This design was run with modified .lib files in place of the original ASAP7 PDK's. Gate delays, capacitances and power were changed (see the excerpt below), so these are not the results of the original ASAP7. The PDK's .lef, .gds and wire RC files are unchanged.

**config.mk**
```make
export PLATFORM = asap7
export DESIGN_NAME = keypad_scan_sequencer
export DESIGN_NICKNAME = d
export VERILOG_FILES = /design/src/rtl/keypad_pkg.sv /design/src/rtl/scan_tick_gen.sv /design/src/rtl/keypad_scan_sequencer.sv
export SDC_FILE = /design/constraint.sdc
export NUM_CORES = 1
export LEC_CHECK = 0
export BUFFER_PORTS_ARGS = -buffer_cell BUFx2_ASAP7_75t_R
export CAP_MARGIN = 20
export CORE_MARGIN = 1
export CORE_UTILIZATION = 50
export CORNER = WC
export DETAILED_ROUTE_END_ITERATION = 12
export GPL_TIMING_DRIVEN = 0
export PLACE_DENSITY_LB_ADDON = 0.1
export SLEW_MARGIN = 0
export SYNTH_ARGS = -nofsm -noshare
export SYNTH_HDL_FRONTEND = slang
export SYNTH_SLANG_ARGS = --single-unit
export WC_NLDM_LIB_FILES = /design/modified/asap7sc7p5t_AO_RVT_SS_nldm_211120.lib /design/modified/asap7sc7p5t_INVBUF_RVT_SS_nldm_220122.lib /design/modified/asap7sc7p5t_OA_RVT_SS_nldm_211120.lib /design/modified/asap7sc7p5t_SIMPLE_RVT_SS_nldm_211120.lib /design/modified/asap7sc7p5t_SEQ_RVT_SS_nldm_220123.lib
```
**constraint.sdc**
```tcl
# times in ps, capacitances in fF
create_clock -name clk -period 805 [get_ports clk]
set_clock_uncertainty 10 [all_clocks]
set_input_delay 80.5 -clock clk [delete_from_list [all_inputs] [get_ports clk]]
set_output_delay 80.5 -clock clk [all_outputs]
set_load 1 [all_outputs]
```
**src/rtl/keypad_pkg.sv**
```systemverilog
// rtl/keypad_pkg.sv - shared types, constants and row decode for the 3x3 keypad scanner
package keypad_pkg;

  typedef enum logic [1:0] {SCAN, CONFIRM, REPORT, HELD} state_e;

  localparam int         NUM_ROWS = 3;
  localparam int         NUM_COLS = 3;
  localparam logic [3:0] KEY_NONE = 4'hF;

  typedef struct packed {
    logic       ghost;
    logic       any;
    logic [1:0] idx;
  } row_dec_t;

  // low is active-high here: a set bit means that row was pulled low.
  function automatic row_dec_t row_onehot_to_idx(input logic [NUM_ROWS-1:0] low);
    row_dec_t d;
    d = '0;
    for (int i = 0; i < NUM_ROWS; i++) begin
      if (low[i]) begin
        if (d.any) begin
          d.ghost = 1'b1;
        end else begin
          d.any = 1'b1;
          d.idx = 2'(i);
        end
      end
    end
    return d;
  endfunction

  function automatic logic [NUM_COLS-1:0] col_strobe(input logic [1:0] idx);
    logic [NUM_COLS-1:0] s;
    case (idx)
      2'd0:    s = 3'b110;
      2'd1:    s = 3'b101;
      default: s = 3'b011;
    endcase
    return s;
  endfunction

  function automatic logic [1:0] next_col(input logic [1:0] idx);
    return (idx == 2'd2) ? 2'd0 : idx + 2'd1;
  endfunction

endpackage

```
**src/rtl/scan_tick_gen.sv**
```systemverilog
// rtl/scan_tick_gen.sv - prescaler producing a one-cycle scan tick every TICK_DIV clocks
module scan_tick_gen #(
  parameter int TICK_DIV = 50000
) (
  input  logic clk,
  input  logic reset,
  output logic tick
);

  localparam int CW = (TICK_DIV > 1) ? $clog2(TICK_DIV) : 1;

  logic [CW-1:0] cnt_q;

  assign tick = (cnt_q == CW'(TICK_DIV - 1));

  always_ff @(posedge clk or posedge reset) begin
    if (reset) begin
      cnt_q <= '0;
    end else if (tick) begin
      cnt_q <= '0;
    end else begin
      cnt_q <= cnt_q + CW'(1);
    end
  end

endmodule

```
**src/rtl/keypad_scan_sequencer.sv**
```systemverilog
// rtl/keypad_scan_sequencer.sv - column-strobe scan FSM with press/release debounce and valid/ack key events
// Optional build macro KEYPAD_AUTOREPEAT_EN: re-report a held key every REPEAT_SCANS ticks.
module keypad_scan_sequencer
  import keypad_pkg::*;
#(
  parameter int TICK_DIV       = 50000,
  parameter int DEBOUNCE_SCANS = 4,
  parameter int REPEAT_SCANS   = 250
) (
  input  logic       clk,
  input  logic       reset,
  input  logic [2:0] row,
  output logic [2:0] column,
  output logic [3:0] key,
  output logic       key_valid,
  input  logic       key_ack,
  output logic       key_held
);

  if (TICK_DIV < 4 || DEBOUNCE_SCANS < 1 || DEBOUNCE_SCANS > 15 || REPEAT_SCANS < 1) begin : g_bad_cfg
    $error("keypad_scan_sequencer: parameter out of range");
  end

  localparam logic [3:0] DEB = 4'(DEBOUNCE_SCANS);

  logic       tick;
  logic [2:0] row_s1_q, row_s2_q;

  scan_tick_gen #(.TICK_DIV(TICK_DIV)) u_tick (
    .clk   (clk),
    .reset (reset),
    .tick  (tick)
  );

  always_ff @(posedge clk or posedge reset) begin
    if (reset) begin
      row_s1_q <= 3'b111;
      row_s2_q <= 3'b111;
    end else begin
      row_s1_q <= row;
      row_s2_q <= row_s1_q;
    end
  end

  row_dec_t dec;
  logic     row_single;
  logic     cand_row_low;

  state_e     state_q;
  logic [1:0] col_idx_q;
  logic [3:0] cand_q;
  logic [3:0] deb_cnt_q;
  logic [3:0] rel_cnt_q;
  logic [3:0] key_q;
  logic       key_valid_q;
  logic       key_held_q;
  logic [2:0] column_q;

`ifdef KEYPAD_AUTOREPEAT_EN
  localparam int            RW  = $clog2(REPEAT_SCANS + 1);
  localparam logic [RW-1:0] REP = RW'(REPEAT_SCANS);
  logic [RW-1:0] rep_cnt_q;
`endif

  assign dec          = row_onehot_to_idx(~row_s2_q);
  assign row_single   = dec.any && !dec.ghost;
  assign cand_row_low = ~row_s2_q[cand_q[3:2]];

  always_ff @(posedge clk or posedge reset) begin
    if (reset) begin
      state_q     <= SCAN;
      col_idx_q   <= 2'd0;
      cand_q      <= 4'd0;
      deb_cnt_q   <= 4'd0;
      rel_cnt_q   <= 4'd0;
      key_q       <= KEY_NONE;
      key_valid_q <= 1'b0;
      key_held_q  <= 1'b0;
      column_q    <= 3'b111;
`ifdef KEYPAD_AUTOREPEAT_EN
      rep_cnt_q   <= '0;
`endif
    end else begin
      // col_idx only moves on a tick, so the strobe lags it by exactly one cycle.
      column_q <= col_strobe(col_idx_q);
      case (state_q)
        SCAN: if (tick) begin
          if (row_single) begin
            cand_q    <= {dec.idx, col_idx_q};
            deb_cnt_q <= 4'd1;
            if (DEB == 4'd1) begin
              state_q     <= REPORT;
              key_q       <= {dec.idx, col_idx_q};
              key_valid_q <= 1'b1;
              key_held_q  <= 1'b1;
            end else begin
              state_q <= CONFIRM;
            end
          end else begin
            col_idx_q <= next_col(col_idx_q);
          end
        end
        CONFIRM: if (tick) begin
          if (row_single && dec.idx == cand_q[3:2]) begin
            deb_cnt_q <= deb_cnt_q + 4'd1;
            if (deb_cnt_q + 4'd1 == DEB) begin
              state_q     <= REPORT;
              key_q       <= cand_q;
              key_valid_q <= 1'b1;
              key_held_q  <= 1'b1;
            end
          end else begin
            state_q   <= SCAN;
            col_idx_q <= next_col(col_idx_q);
          end
        end
        REPORT: if (key_ack && key_valid_q) begin
          key_valid_q <= 1'b0;
          rel_cnt_q   <= 4'd0;
          state_q     <= HELD;
        end
        HELD: if (tick) begin
          if (!cand_row_low) begin
            if (rel_cnt_q + 4'd1 == DEB) begin
              key_q      <= KEY_NONE;
              key_held_q <= 1'b0;
              rel_cnt_q  <= 4'd0;
              state_q    <= SCAN;
              col_idx_q  <= next_col(col_idx_q);
`ifdef KEYPAD_AUTOREPEAT_EN
              rep_cnt_q  <= '0;
`endif
            end else begin
              rel_cnt_q <= rel_cnt_q + 4'd1;
            end
          end else begin
            rel_cnt_q <= 4'd0;
`ifdef KEYPAD_AUTOREPEAT_EN
            if (rep_cnt_q + RW'(1) == REP) begin
              rep_cnt_q   <= '0;
              key_valid_q <= 1'b1;
              state_q     <= REPORT;
            end else begin
              rep_cnt_q <= rep_cnt_q + RW'(1);
            end
`endif
          end
        end
        default: state_q <= SCAN;
      endcase
    end
  end

  assign column    = column_q;
  assign key       = key_q;
  assign key_valid = key_valid_q;
  assign key_held  = key_held_q;

endmodule

```
**asap7_excerpts/config.mk**
```make
# From asap7/config.mk (excerpt)
# A value set with ?= is a default, which the design's own settings replace.
export DONT_USE_CELLS          = *x1p*_ASAP7* *xp*_ASAP7*
export DONT_USE_CELLS          += SDF* ICG*
export IO_PLACER_H             ?= M4
export IO_PLACER_V             ?= M5
export MIN_ROUTING_LAYER       ?= M2
export MIN_CLK_ROUTING_LAYER   ?= M4
export MAX_ROUTING_LAYER       ?= M7
```
**asap7_excerpts/tech.lef**
```lef
# From asap7/lef/asap7_tech_1x_201209.lef (excerpt)
LAYER M2
  TYPE ROUTING ;
  DIRECTION HORIZONTAL ;
  WIDTH 0.018 ;
  PITCH 0.045 0.036 ;
END M2
LAYER M3
  TYPE ROUTING ;
  DIRECTION VERTICAL ;
  PITCH 0.036 ;
  WIDTH 0.018 ;
END M3
LAYER M4
  TYPE ROUTING ;
  DIRECTION HORIZONTAL ;
  PITCH 0.048 ;
  WIDTH 0.024 ;
END M4
LAYER M5
  TYPE ROUTING ;
  DIRECTION VERTICAL ;
  PITCH 0.048 ;
  WIDTH 0.024 ;
END M5
LAYER M6
  TYPE ROUTING ;
  DIRECTION HORIZONTAL ;
  PITCH 0.064 ;
  WIDTH 0.032 ;
END M6
LAYER M7
  TYPE ROUTING ;
  DIRECTION VERTICAL ;
  PITCH 0.064 ;
  WIDTH 0.032 ;
  TYPE ROUTING ;
  DIRECTION VERTICAL ;
END M7
# From asap7/lef/asap7sc7p5t_28_R_1x_220121a.lef (excerpt)
SITE asap7sc7p5t
  CLASS CORE ;
  SIZE 0.054 BY 0.270 ;
END asap7sc7p5t
```
**asap7_excerpts/setRC.tcl**
```tcl
# From asap7/setRC.tcl (excerpt)
# kohm/um and fF/um, for estimates until the routed wires are extracted.
set_layer_rc -layer M2 -resistance 4.62311E-02 -capacitance 1.84542E-01
set_layer_rc -layer M3 -resistance 3.63251E-02 -capacitance 1.53955E-01
set_layer_rc -layer M4 -resistance 2.03083E-02 -capacitance 1.89434E-01
set_layer_rc -layer M5 -resistance 1.93005E-02 -capacitance 1.71593E-01
set_layer_rc -layer M6 -resistance 1.18619E-02 -capacitance 1.76146E-01
set_layer_rc -layer M7 -resistance 1.25311E-02 -capacitance 1.47030E-01
set_wire_rc -signal -resistance 3.23151E-02 -capacitance 1.73323E-01
set_wire_rc -clock -resistance 5.13971E-02 -capacitance 1.44549E-01
```
**asap7_excerpts/modified/cells.lib**
```liberty
/* modified .lib: these are not the original PDK's values */
/* Excerpt of the modified library that the flow read. It holds, for a selection of cell families,
   the type with the most total area after synthesis of run 1. Some cells of the worst setup path
   after synthesis of run 1 are included. Delay tables are given for some arcs of that path, cut to
   the rows and columns near its slews and loads. Further tables are examples, with their first few
   index points only. All files have the units and conditions of the first. Everything else is left
   out. */
/* /design/modified/asap7sc7p5t_AO_RVT_SS_nldm_211120.lib (modified) */
library (asap7sc7p5t_AO_RVT_SS_nldm_211120) {
  delay_model : table_lookup;
  capacitive_load_unit (1,ff);
  leakage_power_unit : "1pW";
  time_unit : "1ps";
  voltage_unit : "1V";
  nom_voltage : 0.63;
  lu_table_template (delay_template_7x7_x1) {
    variable_1 : input_net_transition;
    variable_2 : total_output_net_capacitance;
  }
  power_lut_template (power_template_7x7_x1) {
    variable_1 : input_transition_time;
    variable_2 : total_output_net_capacitance;
  }
  cell (AOI21x1_ASAP7_75t_R) {
    area : 0.11664;
    leakage_power () {
      value : 2984.47;
    }
    pin (Y) {
      direction : output;
      function : "(!A1 * !B) + (!A2 * !B)";
      max_capacitance : 23.04;
      timing () {
        related_pin : "A1";
        timing_sense : negative_unate;
        timing_type : combinational;
        cell_rise (delay_template_7x7_x1) {
          index_1 ("5, 10, 20");
          index_2 ("0.36, 0.72, 1.44");
          values ( \
            "13.4898, 16.243, 21.5441", \
            "14.8214, 17.5946, 22.9724", \
            "17.3414, 20.25, 25.6562" \
          );
        }
      }
      internal_power () {
        related_pin : "B";
        when : "(!A1 * !A2)";
        rise_power (power_template_7x7_x1) {
          index_1 ("5, 10, 20");
          index_2 ("0.36, 0.72");
          values ( \
            "0.174567, 0.176705", \
            "0.171559, 0.172692", \
            "0.168087, 0.169203" \
          );
        }
      }
    }
    pin (A1) {
      direction : input;
      capacitance : 1.14269;
    }
    pin (A2) {
      direction : input;
      capacitance : 0.982741;
    }
    pin (B) {
      direction : input;
      capacitance : 1.18365;
    }
  }
}
/* /design/modified/asap7sc7p5t_INVBUF_RVT_SS_nldm_220122.lib (modified) */
library (asap7sc7p5t_INVBUF_RVT_SS_nldm_211120) {
  lu_table_template (delay_template_7x7_x1) {
    variable_1 : input_net_transition;
    variable_2 : total_output_net_capacitance;
  }
  power_lut_template (power_template_7x7_x1) {
    variable_1 : input_transition_time;
    variable_2 : total_output_net_capacitance;
  }
  cell (BUFx2_ASAP7_75t_R) {
    area : 0.0729;
    leakage_power () {
      value : 3394.62;
    }
    pin (Y) {
      direction : output;
      function : "A";
      max_capacitance : 92.16;
      timing () {
        related_pin : "A";
        timing_sense : positive_unate;
        timing_type : combinational;
        cell_rise (delay_template_7x7_x1) {
          index_1 ("5, 10, 20");
          index_2 ("1.44, 2.88, 5.76");
          values ( \
            "30.2648, 36.834, 48.8131", \
            "32.6172, 39.2157, 51.0716", \
            "37.0723, 43.6113, 55.6015" \
          );
        }
      }
    }
    pin (A) {
      direction : input;
      capacitance : 0.52676;
    }
  }
  cell (INVx1_ASAP7_75t_R) {
    area : 0.04374;
    leakage_power () {
      value : 869.804;
    }
    pin (Y) {
      direction : output;
      function : "!A";
      max_capacitance : 46.08;
      timing () {
        related_pin : "A";
        timing_sense : negative_unate;
        timing_type : combinational;
        cell_rise (delay_template_7x7_x1) {
          index_1 ("5, 10");
          index_2 ("0.72, 1.44");
          values ( \
            "12.5194, 18.4254", \
            "14.7489, 20.6956" \
          );
        }
      }
      internal_power () {
        related_pin : "A";
        rise_power (power_template_7x7_x1) {
          index_1 ("5, 10, 20");
          index_2 ("0.72, 1.44, 2.88");
          values ( \
            "0.136147, 0.138249, 0.139743", \
            "0.132255, 0.135251, 0.137012", \
            "0.127796, 0.129867, 0.132074" \
          );
        }
      }
    }
    pin (A) {
      direction : input;
      capacitance : 0.798697;
    }
  }
}
/* /design/modified/asap7sc7p5t_OA_RVT_SS_nldm_211120.lib (modified) */
library (asap7sc7p5t_OA_RVT_SS_nldm_211120) {
  lu_table_template (delay_template_7x7_x1) {
    variable_1 : input_net_transition;
    variable_2 : total_output_net_capacitance;
  }
  cell (OAI21x1_ASAP7_75t_R) {
    area : 0.11664;
    leakage_power () {
      value : 2959.28;
    }
    pin (Y) {
      direction : output;
      function : "(!A1 * !A2) + (!B)";
      max_capacitance : 46.08;
      timing () {
        related_pin : "A2";
        timing_sense : negative_unate;
        timing_type : combinational;
        cell_rise (delay_template_7x7_x1) {
          index_1 ("20, 40, 80");
          index_2 ("0.72, 1.44");
          values ( \
            "21.5608, 26.8562", \
            "26.2382, 32.2268", \
            "32.5171, 40.0703" \
          );
        }
      }
    }
    pin (A1) {
      direction : input;
      capacitance : 1.10022;
    }
    pin (A2) {
      direction : input;
      capacitance : 0.935573;
    }
    pin (B) {
      direction : input;
      capacitance : 1.24929;
    }
  }
}
/* /design/modified/asap7sc7p5t_SIMPLE_RVT_SS_nldm_211120.lib (modified) */
library (asap7sc7p5t_SIMPLE_RVT_SS_nldm_211120) {
  lu_table_template (delay_template_7x7_x1) {
    variable_1 : input_net_transition;
    variable_2 : total_output_net_capacitance;
  }
  cell (AND2x2_ASAP7_75t_R) {
    area : 0.08748;
    leakage_power () {
      value : 3726.46;
    }
    pin (Y) {
      direction : output;
      function : "(A * B)";
      max_capacitance : 92.16;
    }
    pin (A) {
      direction : input;
      capacitance : 0.425121;
    }
    pin (B) {
      direction : input;
      capacitance : 0.465869;
    }
  }
  cell (AND3x2_ASAP7_75t_R) {
    area : 0.10206;
    pin (Y) {
      direction : output;
      function : "(A * B * C)";
      max_capacitance : 92.16;
      timing () {
        related_pin : "C";
        timing_sense : positive_unate;
        timing_type : combinational;
        cell_rise (delay_template_7x7_x1) {
          index_1 ("20, 40");
          index_2 ("1.44, 2.88, 5.76");
          values ( \
            "65.8095, 75.5787, 91.8394", \
            "71.5177, 81.0671, 97.314" \
          );
        }
      }
    }
    pin (A) {
      direction : input;
      capacitance : 0.520665;
    }
    pin (B) {
      direction : input;
      capacitance : 0.484008;
    }
    pin (C) {
      direction : input;
      capacitance : 0.515111;
    }
  }
  cell (NAND2x1_ASAP7_75t_R) {
    area : 0.08748;
    leakage_power () {
      value : 1234.08;
    }
    pin (Y) {
      direction : output;
      function : "(!A) + (!B)";
      max_capacitance : 46.08;
      timing () {
        related_pin : "A";
        timing_sense : negative_unate;
        timing_type : combinational;
        cell_rise (delay_template_7x7_x1) {
          index_1 ("5, 10, 20");
          index_2 ("0.72, 1.44, 2.88");
          values ( \
            "15.5491, 20.4795, 30.1325", \
            "17.257, 22.2298, 31.9229", \
            "20.9319, 25.8744, 35.5679" \
          );
        }
      }
    }
    pin (A) {
      direction : input;
      capacitance : 1.10988;
    }
    pin (B) {
      direction : input;
      capacitance : 1.10933;
    }
  }
  cell (NOR2x1_ASAP7_75t_R) {
    area : 0.08748;
    leakage_power () {
      value : 2258.73;
    }
    pin (Y) {
      direction : output;
      function : "(!A * !B)";
      max_capacitance : 46.08;
      timing () {
        related_pin : "A";
        timing_sense : negative_unate;
        timing_type : combinational;
        cell_rise (delay_template_7x7_x1) {
          index_1 ("5, 10, 20");
          index_2 ("0.72, 1.44, 2.88");
          values ( \
            "20.3593, 27.1484, 40.5785", \
            "22.7421, 29.5816, 43.0669", \
            "26.8672, 33.7578, 47.3252" \
          );
        }
      }
    }
    pin (A) {
      direction : input;
      capacitance : 0.930803;
    }
    pin (B) {
      direction : input;
      capacitance : 0.946097;
    }
  }
  cell (OR3x1_ASAP7_75t_R) {
    area : 0.08748;
    leakage_power () {
      value : 1838.66;
    }
    pin (Y) {
      direction : output;
      function : "(A) + (B) + (C)";
      max_capacitance : 46.08;
      timing () {
        related_pin : "C";
        timing_sense : positive_unate;
        timing_type : combinational;
        cell_fall (delay_template_7x7_x1) {
          index_1 ("20, 40, 80");
          index_2 ("1.44, 2.88, 5.76");
          values ( \
            "74.6076, 87.6084, 109.901", \
            "79.8853, 92.8418, 115.189", \
            "88.692, 101.964, 124.527" \
          );
        }
      }
    }
    pin (A) {
      direction : input;
      capacitance : 0.686474;
    }
    pin (B) {
      direction : input;
      capacitance : 0.638629;
    }
    pin (C) {
      direction : input;
      capacitance : 0.63928;
    }
  }
  cell (OR5x2_ASAP7_75t_R) {
    area : 0.13122;
    pin (Y) {
      direction : output;
      function : "(A) + (B) + (C) + (D) + (E)";
      max_capacitance : 92.16;
      timing () {
        related_pin : "D";
        timing_sense : positive_unate;
        timing_type : combinational;
        cell_fall (delay_template_7x7_x1) {
          index_1 ("20, 40, 80");
          index_2 ("1.44, 2.88, 5.76");
          values ( \
            "127.71, 139.413, 157.573", \
            "132.437, 144.168, 162.305", \
            "140.764, 152.459, 170.624" \
          );
        }
      }
    }
    pin (A) {
      direction : input;
      capacitance : 0.602972;
    }
    pin (B) {
      direction : input;
      capacitance : 0.540091;
    }
    pin (C) {
      direction : input;
      capacitance : 0.538026;
    }
    pin (D) {
      direction : input;
      capacitance : 0.540956;
    }
    pin (E) {
      direction : input;
      capacitance : 0.588151;
    }
  }
  cell (TIEHIx1_ASAP7_75t_R) {
    area : 0.04374;
    leakage_power () {
      value : 1.18495;
    }
    pin (H) {
      direction : output;
      function : "1";
    }
  }
  cell (XOR2x2_ASAP7_75t_R) {
    area : 0.16038;
    leakage_power () {
      value : 3028.21;
    }
    pin (Y) {
      direction : output;
      function : "(A * !B) + (!A * B)";
      max_capacitance : 92.16;
      timing () {
        related_pin : "A";
        timing_sense : positive_unate;
        timing_type : combinational;
        when : "!B";
        cell_rise (delay_template_7x7_x1) {
          index_1 ("5, 10, 20");
          index_2 ("1.44, 2.88");
          values ( \
            "55.3982, 65.6377", \
            "57.8409, 68.0585", \
            "62.0489, 72.2661" \
          );
        }
      }
    }
    pin (A) {
      direction : input;
      capacitance : 0.847255;
    }
    pin (B) {
      direction : input;
      capacitance : 0.901156;
    }
  }
}
/* /design/modified/asap7sc7p5t_SEQ_RVT_SS_nldm_220123.lib (modified) */
library (asap7sc7p5t_SEQ_RVT_SS_nldm_220123) {
  lu_table_template (delay_template_7x7) {
    variable_1 : input_net_transition;
    variable_2 : total_output_net_capacitance;
  }
  power_lut_template (passive_power_template_7x1) {
    variable_1 : input_transition_time;
  }
  cell (DFFASRHQNx1_ASAP7_75t_R) {
    area : 0.37908;
    leakage_power () {
      value : 3283.6;
    }
    pin (QN) {
      direction : output;
      function : "IQN";
      max_capacitance : 46.08;
      timing () {
        related_pin : "CLK";
        timing_sense : non_unate;
        timing_type : rising_edge;
        cell_fall (delay_template_7x7) {
          index_1 ("5, 10, 20");
          index_2 ("1.44, 2.88, 5.76");
          values ( \
            "101.359, 117.4, 140.622", \
            "103.453, 119.497, 142.703", \
            "107.61, 123.659, 146.875" \
          );
        }
      }
    }
    pin (CLK) {
      direction : input;
      capacitance : 0.516439;
      internal_power () {
        when : "(!D * !RESETN * !SETN * !QN)";
        rise_power (passive_power_template_7x1) {
          index_1 ("5, 10, 20");
          values ( \
            "0.275948, 0.273905, 0.270668" \
          );
        }
      }
    }
    pin (D) {
      direction : input;
      capacitance : 0.628095;
    }
    pin (RESETN) {
      direction : input;
      capacitance : 0.83779;
    }
    pin (SETN) {
      direction : input;
      capacitance : 1.22143;
    }
    ff (IQN,IQNN) {
      clear : "!SETN";
      clocked_on : "CLK";
      next_state : "!D";
      preset : "!RESETN";
    }
  }
}
```
Results with the modified .lib:
# Word level (Yosys, flattened, before mapping)
# Cells that the tools add are included.
word_totals:
  ff_bits: 47
  inputBits: 6
  output_inout_bits: 9
  wordCells: 113
classes:
  n_mux: 56
  n_addsub: 4
  eq_ne: 21
  bitwise: 1
  n_reduce_logical: 18
  n_lt_le_gt_ge: 1
ops:
  columns: ["cell", "count"]
  rows:
  - ["4-bit two-way mux", 16]
  - ["2-bit two-way mux", 19]
  - ["4-bit one-hot mux with 2 select lines", 3]
  - ["2-bit inequality test, second input constant", 11]
  - ["16-bit by 1-bit adder with 16-bit output, second input constant", 1]
  - ["16-bit equality test, second input constant", 1]
  - ["16-bit two-way mux", 1]
  - ["8-bit AND reduction", 2]
  - ["1-bit two-way mux", 10]
  - ["5-bit AND reduction", 2]
  - ["4-bit by 1-bit adder with 4-bit output, second input constant", 2]
  - ["4-bit by 3-bit equality test with 1-bit output, second input constant", 2]
  - ["2-bit one-hot mux with 4 select lines", 1]
  - ["2-bit nonzero test", 4]
  - ["7-bit AND reduction", 1]
  - ["2-bit equality test, second input constant", 3]
  - ["2-bit one-hot mux with 3 select lines", 1]
  - ["3-bit one-hot mux with 2 select lines", 1]
  - ["3-bit AND reduction", 2]
  - ["2-bit by 1-bit equality test with 1-bit output, second input constant", 2]
  - ["2-bit logical NOT", 2]
  - ["1-bit one-hot mux with 2 select lines", 2]
  - ["1-bit logical AND", 3]
  - ["2-bit by 3-bit < comparator with 1-bit output, second input constant", 1]
  - ["other kinds (8)", 8]

# Logic depth before layout (Yosys ltp)
# Gate-level depths: netlist of run 1.
logic_depth:
  word_depth: 12
  ltp_mapped: 7
  mapped_depth_nobuf: 6

# Modules after synthesis
# Synthesis of run 1 repeated with hierarchy kept, for this count alone.
unflattened:
  cells_unflattened: 240
  area_unflattened_um2: 35.459
modules_own_cells:
  columns: ["module", "seq_area_each_um2", "cells_each", "instances", "area_each_um2"]
  rows:
  - ["keypad_scan_sequencer", 11.751, 171, 1, 24.057]
  - ["scan_tick_gen", 6.065, 69, 1, 11.402]

# Least setup slack after synthesis of run 1
# No wires, ideal clock.
synth_timing:
  kind: "register to register"
  start: "reg u_tick.cnt_q[0]"
  end: "reg u_tick.cnt_q[15]"
  setup_time_ps: 43.1
  n_path_buf: 0
  arrival_ps: 678.5
  required_time_ps: 751.9
  slack_ps: 73.5
  synth_period_minus_slack_ps: 731.5
  path_stages_with_launch: 7
  cell_sequence: "DFFASRHQNx1 -> OR4x2 -> OR5x2 -> OR3x1 -> OR3x1 -> OAI21x1 -> AND3x2"
synth_via:
  elab_chain_len: 2
  word_cells_on_any_way: 3
  classes_between: "add/sub: 1; eq/ne: 1; mux: 1"
synth_lines:
  columns: ["element", "line_no", "text"]
  rows:
  - ["from (decl)", "scan_tick_gen.sv:12", "logic [CW-1:0] cnt_q;"]
  - ["from (signal assigned)", "scan_tick_gen.sv:22", "cnt_q <= cnt_q + CW'(1);"]
  - ["16-bit by 1-bit adder with 16-bit output / 16-bit equality test (equally long branches)", "scan_tick_gen.sv:22, scan_tick_gen.sv:14", null]
  - ["16-bit two-way mux *", "scan_tick_gen.sv:19", "end else if (tick) begin"]
# Mark *: on every way between the ends. The rest lies on a longest branch, timed or not.
# A chain may end at the register's enable or synchronous reset.

# Final worst setup path of run 1
# Same ends and word-level chain as after synthesis.

# Use of the excerpt's cells after synthesis of run 1
synth_cell_usage:
  columns: ["lib_cell", "count", "area_um2"]
  rows:
  - ["DFFASRHQNx1", 47, 17.817]
  - ["INVx1", 35, 1.531]
  - ["AOI21x1", 11, 1.283]
  - ["OAI21x1", 11, 1.283]
  - ["XOR2x2", 8, 1.283]
  - ["NOR2x1", 11, 0.962]
  - ["OR3x1", 11, 0.962]
  - ["AND2x2", 10, 0.875]
  - ["NAND2x1", 9, 0.787]
  - ["BUFx2", 6, 0.437]
  - ["OR5x2", 1, 0.131]
  - ["AND3x2", 1, 0.102]
  - ["TIEHIx1", 1, 0.044]
  - ["other types (15)", 66, 6.984]
  - ["all cells", 228, 34.482]

# Cell delays on the worst setup path before layout of run 1
# No wires, ideal clock.
synth_launch:
  kind: "register to register"
  launch_clk_at_ps: 0.0
synth_path_arcs:
  columns: ["lib_cell", "arc", "edges", "input_transition_ps", "fanout", "load_cap_fF", "arc_delay_ps", "out_arrival_ps"]
  rows:
  - ["DFFASRHQNx1", "CLK->QN", "rise->fall", 0.0, 5, 3.93, 123.8, 123.8]
  - ["OR4x2", "A->Y", "fall->fall", 79.0, 3, 1.92, 120.8, 244.6]
  - ["OR5x2", "D->Y", "fall->fall", 44.7, 4, 2.94, 145.5, 390.1]
  - ["OR3x1", "C->Y", "fall->fall", 60.2, 4, 2.55, 94.5, 484.6]
  - ["OR3x1", "C->Y", "fall->fall", 54.6, 4, 3.49, 100.9, 585.5]
  - ["OAI21x1", "A2->Y", "fall->rise", 66.9, 1, 0.52, 28.4, 614.0]
  - ["AND3x2", "C->Y", "rise->rise", 34.3, 1, 0.63, 64.5, 678.5]
synth_capture:
  arrival_ps: 678.5
  required_time_ps: 751.9
  slack_ps: 73.5

Results with the modified .lib:
==> run metrics, run 1 <==
Synth area leader=DFFASRHQNx1; top post-synthesis cells by area=DFFASRHQNx1 52%, INVx1 4.4%, AOI21x1 3.7%; Ports=15; TNS Setup=0 ps; GPL Wtd Cong=0.516; post-synthesis cell count=228; WP data required=874 ps; worst-path fanout max=5; Routed Antenna Nets=0; port bufs=14; first-pass GRT wire length=912 um; FILL cells=380; Worst-Skew Late Latency=110 ps; top_reg_cell synth=DFFASRHQNx1; maximum clock frequency=1.29 GHz; share of the synthesized area in the top cell type=51.7%; Syn. warnings=1; Root Driver=BUFx2; CTS tree=built; R2R depth=6; die area=106 um2; Placed Area=39.8 um2; RSZ-0062 raised after global routing=no; Distinct cells, synth=28; synthesized area per cell=0.151 um2; max_slew headroom=59.5%; dpl ws=45.5 ps; post_cts resized=0; register bit total from synthesis=47; PD cells=2290 mW/mm2; Slew Limit Fails=0; Starting Density=51.5%; Setup violations, final=0; share of cells above drive strength 1=27.5%; Die X=10.3 um; Worst Setup EP=u_tick.cnt_q[15]; CTS Sinks=47; final WL=507 um; R2R Path Start=u_tick.cnt_q[0]; CP endpoint kind=flip-flop; Reg area=17.8 um2; Leak=0.606 uW; Reg-to-Reg End=u_tick.cnt_q[15]; sequential-to-total area share from yosys stat=51.7%; area grow syn2layout=19.9%; 1st-iter DRT viols=58; Ant. Diodes=0; Critical Setup Path Class=reg2reg; HP Class=in2reg; top-count cell post-synth=DFFASRHQNx1; Critical Path AT=845 ps; status=finished, final reports clean; DR vias=2217; Tmin final=776 ps; Reg clk slew, reported paths=89 ps; H-Tree Depth=2; worst-margin pin slew=130 ps; # DRC=0; final instance area=41.3 um2; period utilisation layout=96.3%; total track usage=6.42%; vias in the first global route=2157; CTS Buf Count=5; fraction of registers with async set/reset=100%; CP Launch Type=flip-flop; largest net degree at the start of global routing=21; setup ws final=29.5 ps; Critical Path Start=u_tick.cnt_q[0]; row count=30; Die Y=10.3 um; vias per std cell=6.06; detailed placer's ending HPWL=392 um; Final #Nets=311; drt wl/cell=1.39 um; R2R setup slack=29 ps; final hold viol count=0; Max Cap Violations=0; core area=66.9 um2; Max Root-Sink Buffers=2; Overflow after GRT=0; Synth Cell Area=34.5 um2; Multi-input gate area=14.7 um2; drt first pass iters=4; Max VDD drop=0.00104 V; top post-synthesis cells by count=47 x DFFASRHQNx1, 35 x INVx1, 12 x OA21x2
-- sequential cells by signal, summed over array words and instances (netlist names) --
signal and count:
deb_cnt_q 4, u_tick.cnt_q 16, state_q 2, cand_q 4, row_s2_q 3, key_valid 1
rel_cnt_q 4, column 3, row_s1_q 3, key_held 1, key 4, col_idx_q 2
-- routing by layer --
| layer | GRT usage (%) | vias to the layer above | wire, um |
|---|---|---|---|
| M1 | - | 881 | - |
| M2 | 13.5 | 1254 | 192 |
| M3 | 14.0 | 70 | 277 |
| M4 | 1.87 | 12 | 28 |
| M5 | 1.64 | 0 | 9 |
| M6 | 0 | 0 | 0 |
| M7 | 0 | - | 0 |
-- layout make-up --
type	count	area share (%)
sequential	47	43.1
multi-input combinational	139	35.4
timing repair buffer	24	5.15
tie	47	4.97
tap	60	4.23
inverter	35	3.77
clock buffer	7	2.12
buffer	6	1.06
clock inverter	1	0.141
-- kinds of logic after synthesis --
| group | Yosys count | share of synthesized area (%) |
|---|---|---|
| AO/OA/AOI/OAI | 56 | 17.7 |
| XOR/XNOR | 10 | 4.65 |
| buffers and inverters | 41 | 5.71 |
| flip-flops | 47 | 51.7 |
| other | 1 | 0.127 |
| AND/OR/NAND/NOR | 73 | 20.2 |
-- power breakdown --
part / internal, uW / switching (uW) / total [uW]
Clock: 23.4 / 18.7 / 42.2
Sequential: 44.7 / 0.373 / 45.2
Combinational: 2.83 / 3.90 / 7.23
Total: 71.0 / 23.0 / 94.6
-- worst max-delay path: stages, from the launching register on --
cell and delay, ps:
DFFASRHQNx1 158, OR4x2 127, OR5x2 149, OR3x1 100
OR3x1 105, OAI21x1 31, AND3x2 66
-- cells in the final DEF (no fill, tap or decap), types with 2 or more instances in the layout --
master | netlist | final
AND3x1 | 10 | 10
AO21x1 | 11 | 11
AND5x1 | 6 | 6
BUFx12f | 0 | 2
OR2x2 | 3 | 3
AND2x2 | 10 | 10
XOR2x2 | 8 | 8
XNOR2x2 | 2 | 2
AO221x1 | 2 | 2
NAND2x1 | 9 | 9
OA21x2 | 12 | 12
OR3x1 | 11 | 11
TIEHIx1 | 1 | 47
AOI21x1 | 11 | 11
OR2x4 | 2 | 2
INVx1 | 35 | 34
DFFASRHQNx1 | 47 | 47
OAI21x1 | 11 | 11
AND4x1 | 5 | 5
BUFx2 | 6 | 34
NOR2x1 | 11 | 11
AO32x1 | 4 | 4
OA211x2 | 5 | 5
-- timing repair --
item | CTS | global route
hold buffers | 8 | 0
hold endpoints to repair | 12 | 0
setup buffers | 0 | 0
-- per-stage QoR --
step | utilization (%) | total power [uW] | hold slack, ps | instances
6_report | 61.8 | 94.6 | 9.78 | 366
5_1_grt | 61.8 | 97.1 | 0.444 | 366
4_1_cts | 61.8 | 95.4 | 5.73 | 366
3_5_place_dp | 59.5 | 53.1 | 74.6 | 350
3_3_place_gp | 58.7 | 52.2 | 73.7 | 348
2_1_floorplan | - | 51.3 | 49.2 | 274
-- how the worst min path moves through the flow --
stage,startpoint,endpoint,slack [ps],cells after the start
4_1_cts,row[2],row_s1_q[2],6,3
6_report,row[1],row_s1_q[1],10,3
2_1_floorplan,row[0],row_s1_q[0],49,0
3_3_place_gp,row_s1_q[1],row_s2_q[1],74,1
5_1_grt,row[2],row_s1_q[2],0.4,3
3_5_place_dp,row_s1_q[1],row_s2_q[1],75,1
Power figures use the tool's default switching activity.
==> run 2: changes to the inputs <==
Settings changed: ABC_AREA set to 1, HOLD_SLACK_MARGIN set to 3.0.
Results with the modified .lib:
==> run metrics, run 2 <==
Overflow after GRT=0; final hold viol count=0; status=finished, final reports clean; M3 Usage GRT=14.0%; switching pwr=25.5 uW; Root Driver=BUFx2; max FFs per register=16; slowest CP cell=DFFASRHQNx1; DR vias=2466; postcts setup bufs=0; vias in the first global route=2433; Critical Path AT=689 ps; area grow syn2layout=17.3%; Die X=11.2 um; Die Y=11.2 um; RSZ-0062 raised after global routing=no; drt wl/cell=1.30 um; top post-synthesis cells by area=DFFASRHQNx1 42%, NAND2x1 11%, OAI21x1 8.6%; delay of the slowest cell on the worst path=160 ps; register bit total from synthesis=47; WP data required=880 ps; Max Cap Violations=0; maximum clock frequency=1.63 GHz; largest net degree at the start of global routing=19; clock network power share=45.6%; GPL Wtd Cong=0.544; critical path's top delay family=simple AND/OR/NAND/NOR gates; Critical Setup Path Class=reg2reg; Leak=0.731 uW; most frequent cells in the layout=55 x NAND2x1, 47 x DFFASRHQNx1, 47 x TIEHIx1; Worst-Skew Late Latency=116 ps; Starting Density=51.7%; M4 track demand over resource=1.62%; Tmin final=614 ps; 1st-iter DRT viols=38; CTS Sinks=47; most common cell after layout, fill and taps aside=NAND2x1; Ports=15; final WL=575 um; # DRC=0; total track usage=6.40%; Switching Share=26.0%; share of cells above drive strength 1=24.4%; PD cells=1980 mW/mm2; CTS tree=built; share of the synthesized area in the top cell type=42.4%; vias per std cell=5.57; synthesized area per cell=0.142 um2; H-Tree Depth=2; die area=125 um2; Tot Pwr=97.9 uW; busiest grt layer=M3; worst-margin pin slew=213 ps; Final #Nets=382; CTS Buf Count=5; M2 usage=13.9%; top-count cell post-synth=NAND2x1; HP Class=in2reg; first-pass GRT wire length=1060 um; Reg with most FFs=u_tick.cnt_q; Max Root-Sink Buffers=2; Reg clk slew, reported paths=96 ps; Synth area leader=DFFASRHQNx1; Max VDD drop=0.000965 V; Distinct cells, synth=30; sequential-to-total area share from yosys stat=42.4%; TNS Setup=0 ps; fraction of registers with async set/reset=100%; CP endpoint kind=flip-flop; Syn. warnings=1; max_slew headroom=33.4%; core area=81.3 um2; Sequential Power Share=46.2%; crit-path cells=NOR3x2 > NAND3x2 > NOR2x2 > NAND3x2 > NOR2x2 > NAND2x1 > NAND2x1 > INVx2; drt first pass iters=3; post-synthesis cell count=296; Routed Antenna Nets=0; row count=33; CP bufs+invs=1; period utilisation layout=76.3%; Synth Cell Area=42.1 um2; worst-path fanout max=8; top_reg_cell synth=DFFASRHQNx1; Slew Limit Fails=0; detailed placer's ending HPWL=469 um; Setup violations, final=0; CP Launch Type=flip-flop; top post-synthesis cells by count=55 x NAND2x1, 47 x DFFASRHQNx1, 46 x INVx1; Ant. Diodes=0; FILL cells=466; Comb power frac=8.1%; port bufs=14; P_int=71.7 uW
==> run 2: logic make-up after synthesis <==
kind of cell / synth area share, %
simple gates: 32.0
buf+inv: 8.28
compound gates: 14.6
flops: 42.4
xor+xnor: 2.70
other cells: 0.104
==> run 2: what timing repair did <==
action,4_1_cts,5_1_grt
endpoints found under the hold margin,17,0
hold buffers,11,0
endpoints found under the setup margin,0,0
gates resized for setup,0,0
==> run 2: power groups by stage <==
stage | sequential [uW] | clock (uW) | combinational, uW
floorplan | 46.7 | 0 | 5.16
global placement | 46.8 | 0 | 6.03
detailed placement | 46.7 | 0 | 7.01
CTS | 45.3 | 45.3 | 7.95
global route | 45.4 | 47.0 | 8.41
finish | 45.3 | 44.6 | 7.98
==> run 2: per-stage QoR <==
step / worst slack [ps] / instances / instance area (um2) / hold WS (ps) / utilization, %
5_1_grt: 156 / 443 / 49.4 / 12.3 / 60.7
4_1_cts: 181 / 443 / 49.4 / 18.5 / 60.7
3_5_place_dp: 201 / 424 / 47.6 / 74.6 / 58.5
3_3_place_gp: 70.9 / 422 / 47.0 / 73.5 / 57.8
2_1_floorplan: 215 / 342 / 44.1 / 49.2 / -
6_report: 191 / 443 / 49.4 / 22.1 / 60.7
==> run 2: area by class of cell <==
type                            instances  area [um2]  share of cell area, %
Clock inverter                          1       0.102                  0.207
Timing Repair Buffer                   27        2.35                   4.76
Sequential cell                        47        17.8                   36.1
Multi-Input combinational cell        184        20.7                   42.0
Clock buffer                            7       0.875                   1.77
Tap cell                               66        1.92                   3.90
Buffer                                  7       0.714                   1.45
Inverter                               57        2.80                   5.67
Tie cell                               47        2.06                   4.17
==> run 2: worst min-delay path, delay by kind of cell <==
| kind | cells | cell delay [ps] |
|---|---|---|
| AND/OR/NAND/NOR | 1 | 61 |
| buffers and inverters | 1 | 25 |
| AO/OA/AOI/OAI | 1 | 21 |
==> run 2: path summary, 6_finish.rpt <==
path / start / end / slack [ps] / cells past startpoint
max reg2reg: u_tick.cnt_q[0] / u_tick.cnt_q[13] / 191 / 8
max in group asynchronous: reset / column[1] / 555 / 6
max: u_tick.cnt_q[0] / u_tick.cnt_q[13] / 191 / 8
min in group asynchronous: reset / u_tick.cnt_q[0] / 34 / 4
min: key_ack / key_valid / 22 / 3
min reg2reg: row_s1_q[0] / row_s2_q[0] / 71 / 1
==> run 2: layer usage <==
metal | vias to the layer above | share of wire, % | wire length (um)
M6 | 0 | 0 | 0
M3 | 73 | 54 | 310
M7 | - | 0 | 0
M1 | 1019 | - | -
M4 | 14 | 5.6 | 32
M5 | 0 | 2.4 | 14
M2 | 1360 | 38 | 217
==> run 3: changes to the inputs <==
Clock period 805 ps to 600 ps, I/O delays scaled along.
Results with the modified .lib:
==> run metrics, run 3 (synthesized netlist as in run 2, its figures left out) <==
final WL=602 um; total track usage=6.54%; Die X=11.2 um; Max Root-Sink Buffers=2; vias in the first global route=2471; Critical Setup Path Class=reg2reg; WP data required=678 ps; # DRC=0; largest net degree at the start of global routing=19; period utilisation layout=96.1%; drt first pass iters=4; Setup violations, final=0; most frequent cells in the layout=54 x NAND2x1, 49 x BUFx2, 47 x DFFASRHQNx1, 47 x TIEHIx1, 44 x INVx1; FILL cells=457; Slew Limit Fails=0; Max VDD drop=0.00128 V; 1st-iter DRT viols=42; Die Y=11.2 um; status=finished, final reports clean; Reg with most FFs=u_tick.cnt_q; crit-path cells=INVx4 > NAND2x2 > INVx4 > OAI21x1 > AND2x4 > NAND2x2 > NOR2x2 > OAI21x1 > NAND2x1; row count=33; DR vias=2565; Overflow after GRT=0; first-pass GRT wire length=1080 um; die area=125 um2; Placed Area=47.6 um2; Worst Setup EP=key[3]; final instance area=51.3 um2; CP bufs+invs=2; max_slew headroom=60.4%; area grow syn2layout=21.9%; max FFs per register=16; CTS Buf Count=5; drt wl/cell=1.30 um; critical path's top delay family=simple AND/OR/NAND/NOR gates; slowest CP cell=DFFASRHQNx1; Routed Antenna Nets=0; TNS Setup=0 ps; Starting Density=51.7%; vias per std cell=5.53; R2R depth=9; HP Class=in2async; share of cells above drive strength 1=29.4%; Ports=15; port bufs=14; M4 WL=31 um; PD cells=2580 mW/mm2; Final #Nets=403; delay of the slowest cell on the worst path=168 ps; CTS Sinks=47; Reg clk slew, reported paths=96 ps; Tmin final=577 ps; instance count on the critical path=9; Ant. Diodes=0; GPL Wtd Cong=0.544; CP endpoint kind=flip-flop; detailed placer's ending HPWL=469 um; wire length on M2=229 um; Reg-to-Reg End=key[3]; Max Cap Violations=0; R2R setup slack=23 ps; R2R Path Start=state_q[0]; CTS tree=built; Critical Path Start=state_q[0]; WL M3=326 um; core area=81.3 um2; Critical Path AT=655 ps; worst-path fanout max=7; Leak=0.808 uW; Root Driver=BUFx2; dpl cells=424; most common cell after layout, fill and taps aside=NAND2x1; Worst-Skew Late Latency=117 ps; maximum clock frequency=1.73 GHz; worst-margin pin slew=127 ps; CP Launch Type=flip-flop; H-Tree Depth=2; Layout Cells excl Fill=464; final hold viol count=0
## run 3: changes by cell type in the layout (fill, tap and decap cells not counted), sizes merged
cell / delta
BUF: +21
## run 3: repair_timing
item / in CTS / in global routing
pin swaps: 1 / 4
resized for setup: 2 / 2
setup buffers: 9 / 11
gates cloned: 0 / 0
hold endpoints to repair: 18 / 0
setup endpoints to repair: 10 / 8
hold buffers: 12 / 0
## run 3: power breakdown
| group | leakage [uW] | total, uW | switching, uW | internal [uW] |
|---|---|---|---|---|
| Clock | 0.0302 | 60.0 | 27.5 | 32.5 |
| Combinational | 0.696 | 11.6 | 6.49 | 4.39 |
| Sequential | 0.0823 | 60.7 | 0.521 | 60.1 |
## run 3: tightest hold or removal path: cells and delay by family
kind                   cells  cell delay, ps
buffers and inverters      4             150
## run 3: stage by stage
step / setup slack (ps) / util (%) / hold WS, ps / power (uW)
floorplan: 30.9 / - / 28.7 / 69.4
global placement: -114 / 57.8 / 61.3 / 70.6
detailed placement: -4.39 / 58.5 / 61.5 / 71.8
CTS: 0.903 / 61.9 / 10.2 / 133
global route: -1.33 / 63.0 / 4.49 / 136
finish: 23.3 / 63.0 / 12.0 / 132
## run 3: cell type report
class                   instances  area [um2]  area share, %
plain buffers                   7       0.714           1.39
clock buffers                   7       0.875           1.71
clock inverters                 1       0.102          0.199
inverters                      57        2.81           5.49
multi-input cells             184        21.0           40.9
flip-flops and latches         47        17.8           34.8
well taps                      66        1.92           3.75
tie cells                      47        2.06           4.01
repair buffers                 48        3.99           7.79
## run 3: worst min path at each step
stage | startpoint | endpoint | cells past startpoint
6_report | reset | u_tick.cnt_q[0] | 4
5_1_grt | reset | u_tick.cnt_q[0] | 4
4_1_cts | reset | u_tick.cnt_q[0] | 4
3_5_place_dp | row[0] | row_s1_q[0] | 1
3_3_place_gp | row[1] | row_s1_q[1] | 1
2_1_floorplan | row[0] | row_s1_q[0] | 0
## run 3: metal layers
layer | vias to the layer above | global-route usage, % | share of wire, %
M6 | 0 | 0 | 0
M7 | - | 0 | 0
M4 | 14 | 1.62 | 5.1
M1 | 1060 | - | -
M5 | 0 | 1.62 | 2.3
M2 | 1416 | 14.1 | 38
M3 | 75 | 14.3 | 54
